`src/rtl/core_pkg.sv`:
```
// Shared types and constants for the core's program-flow logic.
package core_pkg;
  typedef enum logic [1:0] {IDLE = 2'd0, RUN = 2'd1, DONE = 2'd2} seq_state_t;
  typedef enum logic [1:0] {BR_ALWAYS = 2'd0, BR_EQ = 2'd1, BR_LT = 2'd2, BR_NE = 2'd3} branch_cond_t;
  localparam int FLAG_EQ = 0;
  localparam int FLAG_LT = 1;
  localparam int FLAG_C  = 2;
endpackage

```
`src/rtl/branch_resolve.sv`:
```
// Pure combinational branch condition check and target generation.
module branch_resolve
  import core_pkg::*;
#(
  parameter int PC_W = 9
) (
  input  logic [1:0]      branch_cond_i,
  input  logic [2:0]      flags_i,
  input  logic [5:0]      immediate_i,
  output logic            cond_met_o,
  output logic [PC_W-1:0] target_o
);
  // carry is carried in the flag word but no condition code tests it
  logic unused_carry;
  assign unused_carry = flags_i[FLAG_C];

  always_comb begin
    cond_met_o = 1'b1;
    case (branch_cond_t'(branch_cond_i))
      BR_ALWAYS: cond_met_o = 1'b1;
      BR_EQ:     cond_met_o = flags_i[FLAG_EQ];
      BR_LT:     cond_met_o = flags_i[FLAG_LT];
      BR_NE:     cond_met_o = ~flags_i[FLAG_EQ];
      default:   cond_met_o = 1'b1;
    endcase
  end

  assign target_o = PC_W'({immediate_i, 3'b000});
endmodule

```
`src/rtl/branch_sequencer.sv`:
```
// Program-flow controller: PC, flag register, retired count and start/done handshake.
module branch_sequencer
  import core_pkg::*;
#(
  parameter int PC_W  = 9,
  parameter int CNT_W = 16
) (
  input  logic             clk,
  input  logic             rst_n,
  input  logic             start,
  input  logic             stall,
  input  logic             halt,
  input  logic             branch_instr,
  input  logic [1:0]       branch_cond,
  input  logic [5:0]       immediate,
  input  logic             change_flag,
  input  logic [2:0]       flag_in,
  output logic [PC_W-1:0]  pc,
  output logic [2:0]       flags,
  output logic             branch_taken,
  output logic             running,
  output logic             done,
  output logic             overflow,
  output logic [CNT_W-1:0] instr_count
);
  seq_state_t       state_q, state_d;
  logic [PC_W-1:0]  pc_q, pc_d;
  logic [2:0]       flags_q, flags_d;
  logic             ovf_q, ovf_d;
  logic [CNT_W-1:0] cnt_q, cnt_d;
  logic             start_q, armed_q;
  logic             start_rise, retire, cond_met;
  logic [PC_W-1:0]  target;

  branch_resolve #(.PC_W(PC_W)) u_resolve (
    .branch_cond_i(branch_cond),
    .flags_i      (flags_q),
    .immediate_i  (immediate),
    .cond_met_o   (cond_met),
    .target_o     (target)
  );

  // armed_q blocks a start held high through reset from looking like a fresh edge
  assign start_rise   = start & ~start_q & armed_q;
  assign retire       = (state_q == RUN) & ~stall & ~start_rise;
  assign branch_taken = retire & branch_instr & ~halt & cond_met;

  always_comb begin
    state_d = state_q;
    pc_d    = pc_q;
    flags_d = flags_q;
    ovf_d   = ovf_q;
    cnt_d   = cnt_q;
    if (start_rise) begin
      state_d = RUN;
      pc_d    = '0;
      flags_d = '0;
      ovf_d   = 1'b0;
      cnt_d   = '0;
    end else if (retire) begin
      cnt_d = (cnt_q == '1) ? cnt_q : cnt_q + CNT_W'(1);
      if (change_flag) flags_d = flag_in;
      if (halt) begin
        state_d = DONE;
      end else if (branch_taken) begin
        pc_d = target;
      end else if (pc_q == '1) begin
        state_d = DONE;
        ovf_d   = 1'b1;
      end else begin
        pc_d = pc_q + PC_W'(1);
      end
    end
  end

  always_ff @(posedge clk or negedge rst_n) begin
    if (!rst_n) begin
      state_q <= IDLE;
      pc_q    <= '0;
      flags_q <= '0;
      ovf_q   <= 1'b0;
      cnt_q   <= '0;
    end else if (!stall || start_rise) begin
      state_q <= state_d;
      pc_q    <= pc_d;
      flags_q <= flags_d;
      ovf_q   <= ovf_d;
      cnt_q   <= cnt_d;
    end
  end

  always_ff @(posedge clk or negedge rst_n) begin
    if (!rst_n) begin
      start_q <= 1'b0;
      armed_q <= 1'b0;
    end else begin
      start_q <= start;
      armed_q <= armed_q | ~start;
    end
  end

  assign pc          = pc_q;
  assign flags       = flags_q;
  assign running     = (state_q == RUN);
  assign done        = (state_q == DONE);
  assign overflow    = ovf_q;
  assign instr_count = cnt_q;
endmodule

```
`config.mk`:
```
export PLATFORM = ihp-sg13g2
export DESIGN_NAME = branch_sequencer
export DESIGN_NICKNAME = d
export VERILOG_FILES = /design/src/rtl/core_pkg.sv /design/src/rtl/branch_resolve.sv /design/src/rtl/branch_sequencer.sv
export SDC_FILE = /design/constraint.sdc
export NUM_CORES = 1
export LEC_CHECK = 0
export BUFFER_PORTS_ARGS = -buffer_cell sg13g2_buf_2
export CORE_AREA = 18 18 97 100
export CTS_CLUSTER_DIAMETER = 100
export DETAILED_ROUTE_END_ITERATION = 16
export DIE_AREA = 0 0 115 118
export GPL_TIMING_DRIVEN = 1
export PLACE_DENSITY_LB_ADDON = 0.05
export SLEW_MARGIN = 15
export SYNTH_ARGS = -nofsm -noshare
export SYNTH_HDL_FRONTEND = slang
export SYNTH_SLANG_ARGS = --single-unit
```
`constraint.sdc`:
```
create_clock -name clk -period 1.7 [get_ports clk]
set_clock_uncertainty 0.2 [all_clocks]
set_input_delay 0.085 -clock clk [delete_from_list [all_inputs] [get_ports clk]]
set_output_delay 0.085 -clock clk [all_outputs]
set_load 0.01 [all_outputs]
```
==> impl_metrics.py, run 1 <==
metrics = {
    "status": {
        "status": "finished clean",
    },
    "clock_network": {
        "cts-root-buf": "buf_4",
        "htreeDepth": 3,
        "cts_tree": "done",
        "clock_latency_ps": 230,
        "clk_pin_slew_ps": 50,
        "clk_path_buf_depth": 2,
        "cts_setup_buffers": 0,
        "cts_sinks": 33,
        "cts-buffers-inserted": 9,
    },
    "critical_path": {
        "cp.arrival_ps": 1380,
        "cp_max_fo": 7,
        "critPathKind": "flip-flop to flip-flop",
        "r2r_start": "state_q[0]",
        "reg2reg_depth": 5,
        "regToRegSetupSlack_ps": 230,
        "cp-end-kind": "flip-flop",
        "required_ps": 1600,
        "timing.rr.end": "flags[0]",
        "crit_path_start_kind": "flip-flop",
    },
    "die": {
        "die_h_microns": 118,
        "start_util_pct": 50.8,
        "ios": 50,
        "die_w_microns": 115,
        "num_tap_cells": 0,
        "rows": 21,
        "die_area_sq_um": 13600,
        "core_sq_um": 6250,
    },
    "timing": {
        "fmax_mhz": 678,
        "whs_ps": 92.9,
        "grt_setup_unrepaired": "no",
        "period_share_pct": 86.7,
        "min_period_ps": 1470,
        "hold_viol": 0,
        "fin_tns_setup_ps": 0,
        "drv_slew": 0,
        "relSlewSlack_pct": 86.9,
        "worst_slew_pin_slew_ps": 329,
        "setup-violations-final": 0,
        "drv_fanout": 0,
    },
    "power_and_ir_drop": {
        "ir_drop_mv": 1.88,
        "clkPwrFrac_pct": 23.0,
        "leakagePower_nw": 155,
        "p_switching_mw": 0.362,
        "power_mw": 1.80,
        "p_sw_share_pct": 20.1,
        "seqPwrFrac_pct": 64.7,
        "combPwrFrac_pct": 12.3,
        "p_per_area_nw_per_um2": 438,
        "p_int_mw": 1.44,
    },
    "final_layout": {
        "drive_gt1_share_pct": 22.5,
        "area_growth_pct": 29.5,
        "diodes": 0,
        "nets": 297,
    },
    "drt": {
        "vias_per_cell": 5.88,
        "wl_per_cell_microns": 23.6,
        "drc_errors": 0,
        "vias": 1671,
        "wl_microns": 6690,
        "firstDrtPassIters": 5,
        "drtIter0Drc": 104,
        "postRouteAntennaNets": 0,
    },
    "place": {
        "gp_congestion": 0.478,
        "portBuffers": 49,
        "dpl.hpwl_microns": 4970,
    },
    "synth": {
        "avgSynthCellArea_sq_um": 16.3,
        "synthCells": 195,
        "netlist_area_sq_um": 3180,
        "synth_seq_cells": 33,
        "synth_cell_types": 28,
        "syn-num-nets": 213,
        "ys_warn_count": 1,
        "synth_area_leaders": "dfrbpq_1, nor2_1, xnor2_1",
        "yosysTopAreaCell": "dfrbpq_1",
        "synth_top_cell_area_share_pct": 50.9,
        "yosysSeqAreaShare_pct": 50.9,
    },
    "min_path": {
        "worstHoldStart": "overflow",
        "worstHoldPathType": "flip-flop to flip-flop",
        "hold_end": "overflow",
        "whs_path_depth": 2,
    },
    "global_routing": {
        "grt_antenna_before_repair": 0,
        "grt_max_degree": 9,
        "overflow": 0,
        "grt_util_all_layers_pct": 7.14,
        "grt_pass1_vias": 1718,
        "grt_pass1_wl_microns": 10800,
    },
    "flow_run": {
        "maxCapViolCount": 0,
    },
}
==> routing by layer <==
layer   share of wire [%]  wire length (microns)  track usage (%)
Metal5                  0                      0                0
Metal4                3.4                    225                0
Metal2                 54                   3630             18.8
Metal3                 42                   2830             10.5
==> through the flow <==
stage	cells	worst slack (ps)	area [sq um]	util, %
2_1_floorplan	195	423	3180	-
3_3_place_gp	251	310	3670	58.7
3_5_place_dp	251	288	3670	58.7
4_1_cts	284	258	4110	65.8
5_1_grt	284	142	4110	65.8
6_report	284	226	4110	65.8
==> placed cells by master, fill, tap and decap left out, types with 3 or more instances in the layout <==
cell,n
buf_1,12
xnor2_1,10
buf_2,51
or2_1,3
mux2_1,4
nor4_1,3
buf_4,9
a21oi_1,15
nor3_1,12
and2_1,5
and4_1,4
nand4_1,4
dlygate4sd3_1,17
dfrbpq_1,33
inv_1,17
a22oi_1,4
and3_1,5
o21ai_1,15
nand3_1,10
nor2_1,28
nand2_1,10
==> registers in the layout (all words and copies together) (netlist names) <==
register and count:
armed_q 1, instr_count 16, state_q 2, flags 3
pc 9, start_q 1, overflow 1
==> worst max-delay path, cell delays in order, from the launching register on <==
cell	delay, ps
dfrbpq_1	200
nor2b_2	180
and2_1	190
nand3_1	110
dlygate4sd3_1	400
a21oi_1	60
==> cells in the mapped netlist, drive strengths merged <==
cell and number:
dfrbpq 33, nor2 28, a21oi 15, o21ai 15, nor3 13, inv 10, nand2 10, nand3 10
xnor2 10, buf 7, and2 5, and3 5, a22oi 4, and4 4, mux2 4, nand4 4
nor2b 4, nor4 4, or2 3, a221oi 2, nand2b 2, or3 2, a21o 1
==> cell families after synthesis <==
logic type,after synthesis,share of synthesized area [%]
and+or+nand+nor,94,27.4
AOI/OAI and AO/OA,37,11.2
DFF,33,50.9
buffers and inverters,17,3.60
xor gates and xnor gates,10,4.57
muxes,4,2.28
==> how the worst max path moves through the flow <==
stage	cells past startpoint	from	to	slack [ps]
after floorplan	6	flags[0]	pc[7]	420
after global placement	6	instr_count[3]	instr_count[14]	310
after detailed placement	7	instr_count[2]	instr_count[5]	290
after CTS	5	state_q[0]	flags[1]	260
after global routing	5	state_q[0]	flags[0]	140
final	5	state_q[0]	flags[0]	230
==> layout make-up <==
type / instances / area (sq um)
Clock buffer: 9 / 131
Clock inverter: 7 / 38.1
Fill cell: 328 / 2140
Inverter: 10 / 54.4
Multi-Input combinational cell: 145 / 1450
Sequential cell: 33 / 1620
Timing Repair Buffer: 80 / 827
==> timing repair <==
item | 4_1_cts | 5_1_grt
gates resized for setup | 0 | 0
hold buffers | 17 | 0
setup endpoints to repair | 0 | 0
endpoints found under the hold margin | 19 | 0
==> power groups by stage <==
stage | Sequential, mW | Combinational [mW] | Clock (mW)
after floorplan | 1.18 | 0.0955 | 0
after global placement | 1.18 | 0.195 | 0
after detailed placement | 1.18 | 0.199 | 0
after CTS | 1.17 | 0.224 | 0.419
after global routing | 1.17 | 0.246 | 0.453
final | 1.16 | 0.222 | 0.414
Power figures use the tool's default switching activity.
==> run 2: changes to the inputs <==
--- a/config.mk
+++ b/config.mk
@@ -5,11 +5,14 @@
 export SDC_FILE = /design/constraint.sdc
 export NUM_CORES = 1
 export LEC_CHECK = 0
-export BUFFER_PORTS_ARGS = -buffer_cell sg13g2_buf_2
-export CORE_AREA = 18 18 97 100
+export CELL_PAD_IN_SITES_DETAIL_PLACEMENT = 0
+export CELL_PAD_IN_SITES_GLOBAL_PLACEMENT = 1
+export CORE_AREA = 18 18 101 104
+export CTS_BUF_LIST = sg13g2_buf_16
 export CTS_CLUSTER_DIAMETER = 100
 export DETAILED_ROUTE_END_ITERATION = 16
-export DIE_AREA = 0 0 115 118
+export DIE_AREA = 0 0 119 122
+export DONT_BUFFER_PORTS = 1
 export GPL_TIMING_DRIVEN = 1
 export PLACE_DENSITY_LB_ADDON = 0.05
 export SLEW_MARGIN = 15
==> impl_metrics.py, run 2 (synthesized netlist as in run 1, its figures left out) <==
metrics = {
    "status": {
        "status": "finished clean",
    },
    "drt": {
        "firstDrtPassIters": 4,
        "wl_per_cell_microns": 27.1,
        "wl_metal4_microns": 189,
        "vias_per_cell": 6.40,
        "metal2Wirelength_microns": 3430,
        "drc_errors": 0,
        "vias": 1517,
        "drtIter0Drc": 76,
        "wl_metal3_microns": 2810,
        "wl_microns": 6420,
        "postRouteAntennaNets": 0,
    },
    "timing": {
        "grt_setup_unrepaired": "no",
        "period_share_pct": 88.0,
        "min_period_ps": 1500,
        "fin_tns_setup_ps": 0,
        "drv_slew": 0,
        "relSlewSlack_pct": 85.7,
        "worst_slew_pin_slew_ps": 360,
        "setup-violations-final": 0,
        "drv_fanout": 0,
        "fmax_mhz": 668,
        "hold_viol": 0,
    },
    "power_and_ir_drop": {
        "p_int_mw": 1.98,
        "leakagePower_nw": 207,
        "p_sw_share_pct": 18.1,
        "ir_drop_mv": 4.06,
        "seqPwrFrac_pct": 49.2,
        "combPwrFrac_pct": 6.5,
        "clkPwrFrac_pct": 44.3,
        "p_switching_mw": 0.438,
        "p_per_area_nw_per_um2": 612,
    },
    "clock_network": {
        "cts_resized": 0,
        "cts-root-buf": "buf_16",
        "clk_pin_slew_ps": 20,
        "cts-buffers-inserted": 9,
        "clock_latency_ps": 160,
        "clk_path_buf_depth": 2,
        "htreeDepth": 3,
        "cts_sinks": 33,
        "cts_tree": "done",
    },
    "critical_path": {
        "reg2reg_depth": 6,
        "crit_path_start_kind": "flip-flop",
        "cp-end-kind": "flip-flop",
        "timing.rr.end": "pc[5]",
        "cp_max_fo": 6,
        "critPathKind": "flip-flop to flip-flop",
        "required_ps": 1540,
        "regToRegSetupSlack_ps": 200,
        "r2r_start": "flags[0]",
        "cp.arrival_ps": 1330,
    },
    "final_layout": {
        "post-route-util_pct": 57.6,
        "drive_gt1_share_pct": 6.75,
        "area_growth_pct": 24.5,
        "largest_reg_flops": 16,
        "diodes": 0,
        "final_common_cell": "dfrbpq_1",
        "layout_common_cells": "dfrbpq_1, nor2_1, inv_1, buf_1",
        "nets": 250,
    },
    "global_routing": {
        "grt_max_degree": 34,
        "grt_pass1_vias": 1522,
        "grt_util_all_layers_pct": 6.29,
        "grt_antenna_before_repair": 0,
        "overflow": 0,
        "grt_pass1_wl_microns": 9820,
    },
    "die": {
        "die_h_microns": 122,
        "core_sq_um": 6870,
        "die_area_sq_um": 14500,
        "rows": 22,
        "ios": 50,
        "num_tap_cells": 0,
        "start_util_pct": 46.3,
        "die_w_microns": 119,
    },
    "place": {
        "portBuffers": 0,
        "dpl.hpwl_microns": 4690,
        "gp_congestion": 0.487,
    },
    "min_path": {
        "whs_path_depth": 3,
        "hold_end": "pc[2]",
        "worstHoldStart": "stall",
        "worstHoldPathType": "primary input to flip-flop",
    },
    "flow_run": {
        "maxCapViolCount": 0,
    },
}
[run 2: cell count changes in the layout (fill, tap and decap cells not counted)]
| cell | before | now |
|---|---|---|
| buf_8 | 0 | 1 |
| buf_1 | 12 | 16 |
| dlygate4sd3_1 | 17 | 14 |
| buf_4 | 9 | 1 |
| buf_16 | 0 | 9 |
| buf_2 | 51 | 1 |
[run 2: layer usage]
layer	up-vias	GRT usage (%)	share of wire, %
Metal2	694	16.4	53
Metal3	33	9.66	44
Metal4	0	0	2.9
Metal5	-	0	0
Metal1	790	-	-
[run 2: worst max-delay path by stage]
stage | startpoint | endpoint | slack (ps) | depth (start not counted)
global route | flags[0] | pc[4] | 60 | 7
global placement | flags[0] | pc[5] | 220 | 6
CTS | flags[0] | pc[4] | 180 | 6
detailed placement | flags[0] | pc[4] | 190 | 6
floorplan | flags[0] | pc[7] | 420 | 6
finish | flags[0] | pc[5] | 200 | 6
[run 2: per-stage QoR]
stage               power [mW]  cells  setup slack, ps  hold slack (ps)  area (sq um)
CTS                       2.44    232              181             2.25          3920
floorplan                 1.27    195              423            -82.8          3180
global route              2.50    237             60.4             20.8          3960
global placement          1.32    202              217            -81.8          3240
detailed placement        1.32    202              195            -82.0          3240
finish                    2.42    237              204             5.92          3960
[run 2: power groups by stage]
stage,logic (mW),registers (mW),clock network (mW)
floorplan,0.0955,1.18,0
global placement,0.121,1.20,0
detailed placement,0.124,1.20,0
CTS,0.156,1.19,1.09
global route,0.178,1.20,1.13
finish,0.157,1.19,1.07
[run 2: final cells by class]
| cell class | count | area, sq um |
|---|---|---|
| fill | 371 | 2910 |
| sequential | 33 | 1620 |
| multi-input combinational | 145 | 1450 |
| clock buffer | 9 | 408 |
| timing repair buffer | 33 | 392 |
| inverter | 10 | 54.4 |
| clock inverter | 7 | 38.1 |
[run 2: what timing repair did]
action | CTS | global route
hold buffers | 14 | 0
endpoints found under the hold margin | 47 | 0
setup buffers | 0 | 0
[run 2: critical path, stage by stage, from the launching register on]
cell,delay (ps)
dfrbpq_1,210
xnor2_1,110
a221oi_1,340
buf_4,220
mux2_1,170
a22oi_1,90
nor2_1,40
==> run 3: changes to the inputs <==
==> constraint.sdc (replaced) <==
create_clock -name clk -period 1.7 [get_ports clk]
set_clock_uncertainty 0.2 [all_clocks]
set_input_delay 0.085 -clock clk [delete_from_list [all_inputs] [get_ports clk]]
set_output_delay 0.085 -clock clk [all_outputs]
set_load 0.1 [all_outputs]
==> impl_metrics.py, run 3 (synthesized netlist as in run 1, its figures left out) <==
metrics = {
    "critical_path": {
        "cp_max_fo": 6,
        "r2r_start": "state_q[0]",
        "required_ps": 1530,
        "timing.rr.end": "flags[2]",
        "cp-startpoint": "state_q[0]",
        "cp-end-kind": "flip-flop",
        "crit_path_end": "flags[2]",
        "cp.arrival_ps": 1360,
        "reg2reg_depth": 6,
        "critPathKind": "flip-flop to flip-flop",
        "crit_path_start_kind": "flip-flop",
        "regToRegSetupSlack_ps": 170,
    },
    "clock_network": {
        "holdBufCountCts": 13,
        "cts_tree": "done",
        "cts_resized": 0,
        "cts_setup_buffers": 0,
        "clock_latency_ps": 160,
        "cts-root-buf": "buf_16",
        "htreeDepth": 3,
        "cts-buffers-inserted": 9,
        "clk_pin_slew_ps": 20,
        "cts_sinks": 33,
        "clk_path_buf_depth": 2,
    },
    "final_layout": {
        "largest_reg_flops": 16,
        "drive_gt1_share_pct": 6.82,
        "nets": 277,
        "final_common_cell": "buf_1",
        "layout_common_cells": "buf_1, dfrbpq_1, nor2_1, inv_1",
        "diodes": 0,
        "area_growth_pct": 30.0,
    },
    "place": {
        "portBuffers": 0,
        "dpl.hpwl_microns": 4880,
        "gp_congestion": 0.481,
    },
    "die": {
        "num_tap_cells": 0,
        "core_sq_um": 6870,
        "rows": 22,
        "die_w_microns": 119,
        "die_h_microns": 122,
        "ios": 50,
        "die_area_sq_um": 14500,
        "start_util_pct": 46.3,
    },
    "power_and_ir_drop": {
        "p_switching_mw": 0.635,
        "clkPwrFrac_pct": 40.8,
        "seqPwrFrac_pct": 44.2,
        "ir_drop_mv": 3.97,
        "p_int_mw": 2.00,
        "combPwrFrac_pct": 15.0,
        "p_sw_share_pct": 24.2,
        "p_per_area_nw_per_um2": 637,
        "leakagePower_nw": 198,
        "power_mw": 2.63,
    },
    "global_routing": {
        "grt_max_degree": 34,
        "overflow": 0,
        "grt_pass1_vias": 1611,
        "grt_util_all_layers_pct": 6.62,
        "grt_antenna_before_repair": 0,
        "grt_pass1_wl_microns": 10400,
    },
    "drt": {
        "top_layer_used": "Metal4",
        "wl_microns": 6710,
        "wl_metal4_microns": 132,
        "metal2Wirelength_microns": 3850,
        "postRouteAntennaNets": 0,
        "wl_per_cell_microns": 25.4,
        "firstDrtPassIters": 4,
        "drtIter0Drc": 100,
        "drc_errors": 0,
        "vias": 1601,
        "vias_per_cell": 6.06,
        "wl_metal3_microns": 2730,
    },
    "flow_run": {
        "maxCapViolCount": 0,
    },
    "timing": {
        "relSlewSlack_pct": 80.7,
        "drv_fanout": 0,
        "setup-violations-final": 0,
        "hold_viol": 0,
        "grt_setup_unrepaired": "no",
        "worst_slew_pin_slew_ps": 483,
        "whs_ps": 7.88,
        "fin_tns_setup_ps": 0,
        "period_share_pct": 89.9,
        "min_period_ps": 1530,
        "fmax_mhz": 655,
        "drv_slew": 0,
    },
    "min_path": {
        "worstHoldPathType": "primary input to flip-flop",
    },
    "status": {
        "status": "finished clean",
    },
}
run 3: power by group through the flow:
stage | clock [mW] | combinational [mW] | sequential (mW)
6_report | 1.07 | 0.394 | 1.16
5_1_grt | 1.12 | 0.415 | 1.17
4_1_cts | 1.08 | 0.393 | 1.16
3_5_place_dp | 0 | 0.363 | 1.17
3_3_place_gp | 0 | 0.361 | 1.17
2_1_floorplan | 0 | 0.130 | 1.34
run 3: critical path, cell delays in order (launching register included):
cell and delay, ps:
dfrbpq_1 190, nor2b_2 120, buf_1 140, and2_1 190, nand3_1 100, dlygate4sd3_1 390, a21oi_1 70
run 3: final cells by class:
type | instances | area (sq um)
fill | 357 | 2740
sequential | 33 | 1620
multi-input combinational | 145 | 1450
timing repair buffer | 60 | 562
clock buffer | 9 | 408
inverter | 10 | 54.4
clock inverter | 7 | 38.1
run 3: metal layers:
metal	global-route usage, %	vias up
Metal2	18.3	728
Metal5	0	-
Metal4	0.238	0
Metal1	-	847
Metal3	9.24	26
run 3: how the worst min path moves through the flow:
stage	from	to	slack, ps	cells past startpoint
2_1_floorplan	start	start_q	-80	0
3_3_place_gp	start	start_q	-80	0
3_5_place_dp	start	start_q	-80	0
4_1_cts	stall	instr_count[3]	4	5
5_1_grt	start	pc[0]	30	2
6_report	start	pc[0]	8	2
run 3: through the flow:
| step | cell area [sq um] | util [%] | worst slack, ps | instances |
|---|---|---|---|---|
| 3_5_place_dp | 3430 | 50.0 | 253 | 230 |
| 3_3_place_gp | 3430 | 50.0 | 286 | 230 |
| 4_1_cts | 4090 | 59.6 | 200 | 259 |
| 6_report | 4130 | 60.1 | 172 | 264 |
| 2_1_floorplan | 3180 | - | 68.7 | 195 |
| 5_1_grt | 4130 | 60.1 | 95.9 | 264 |
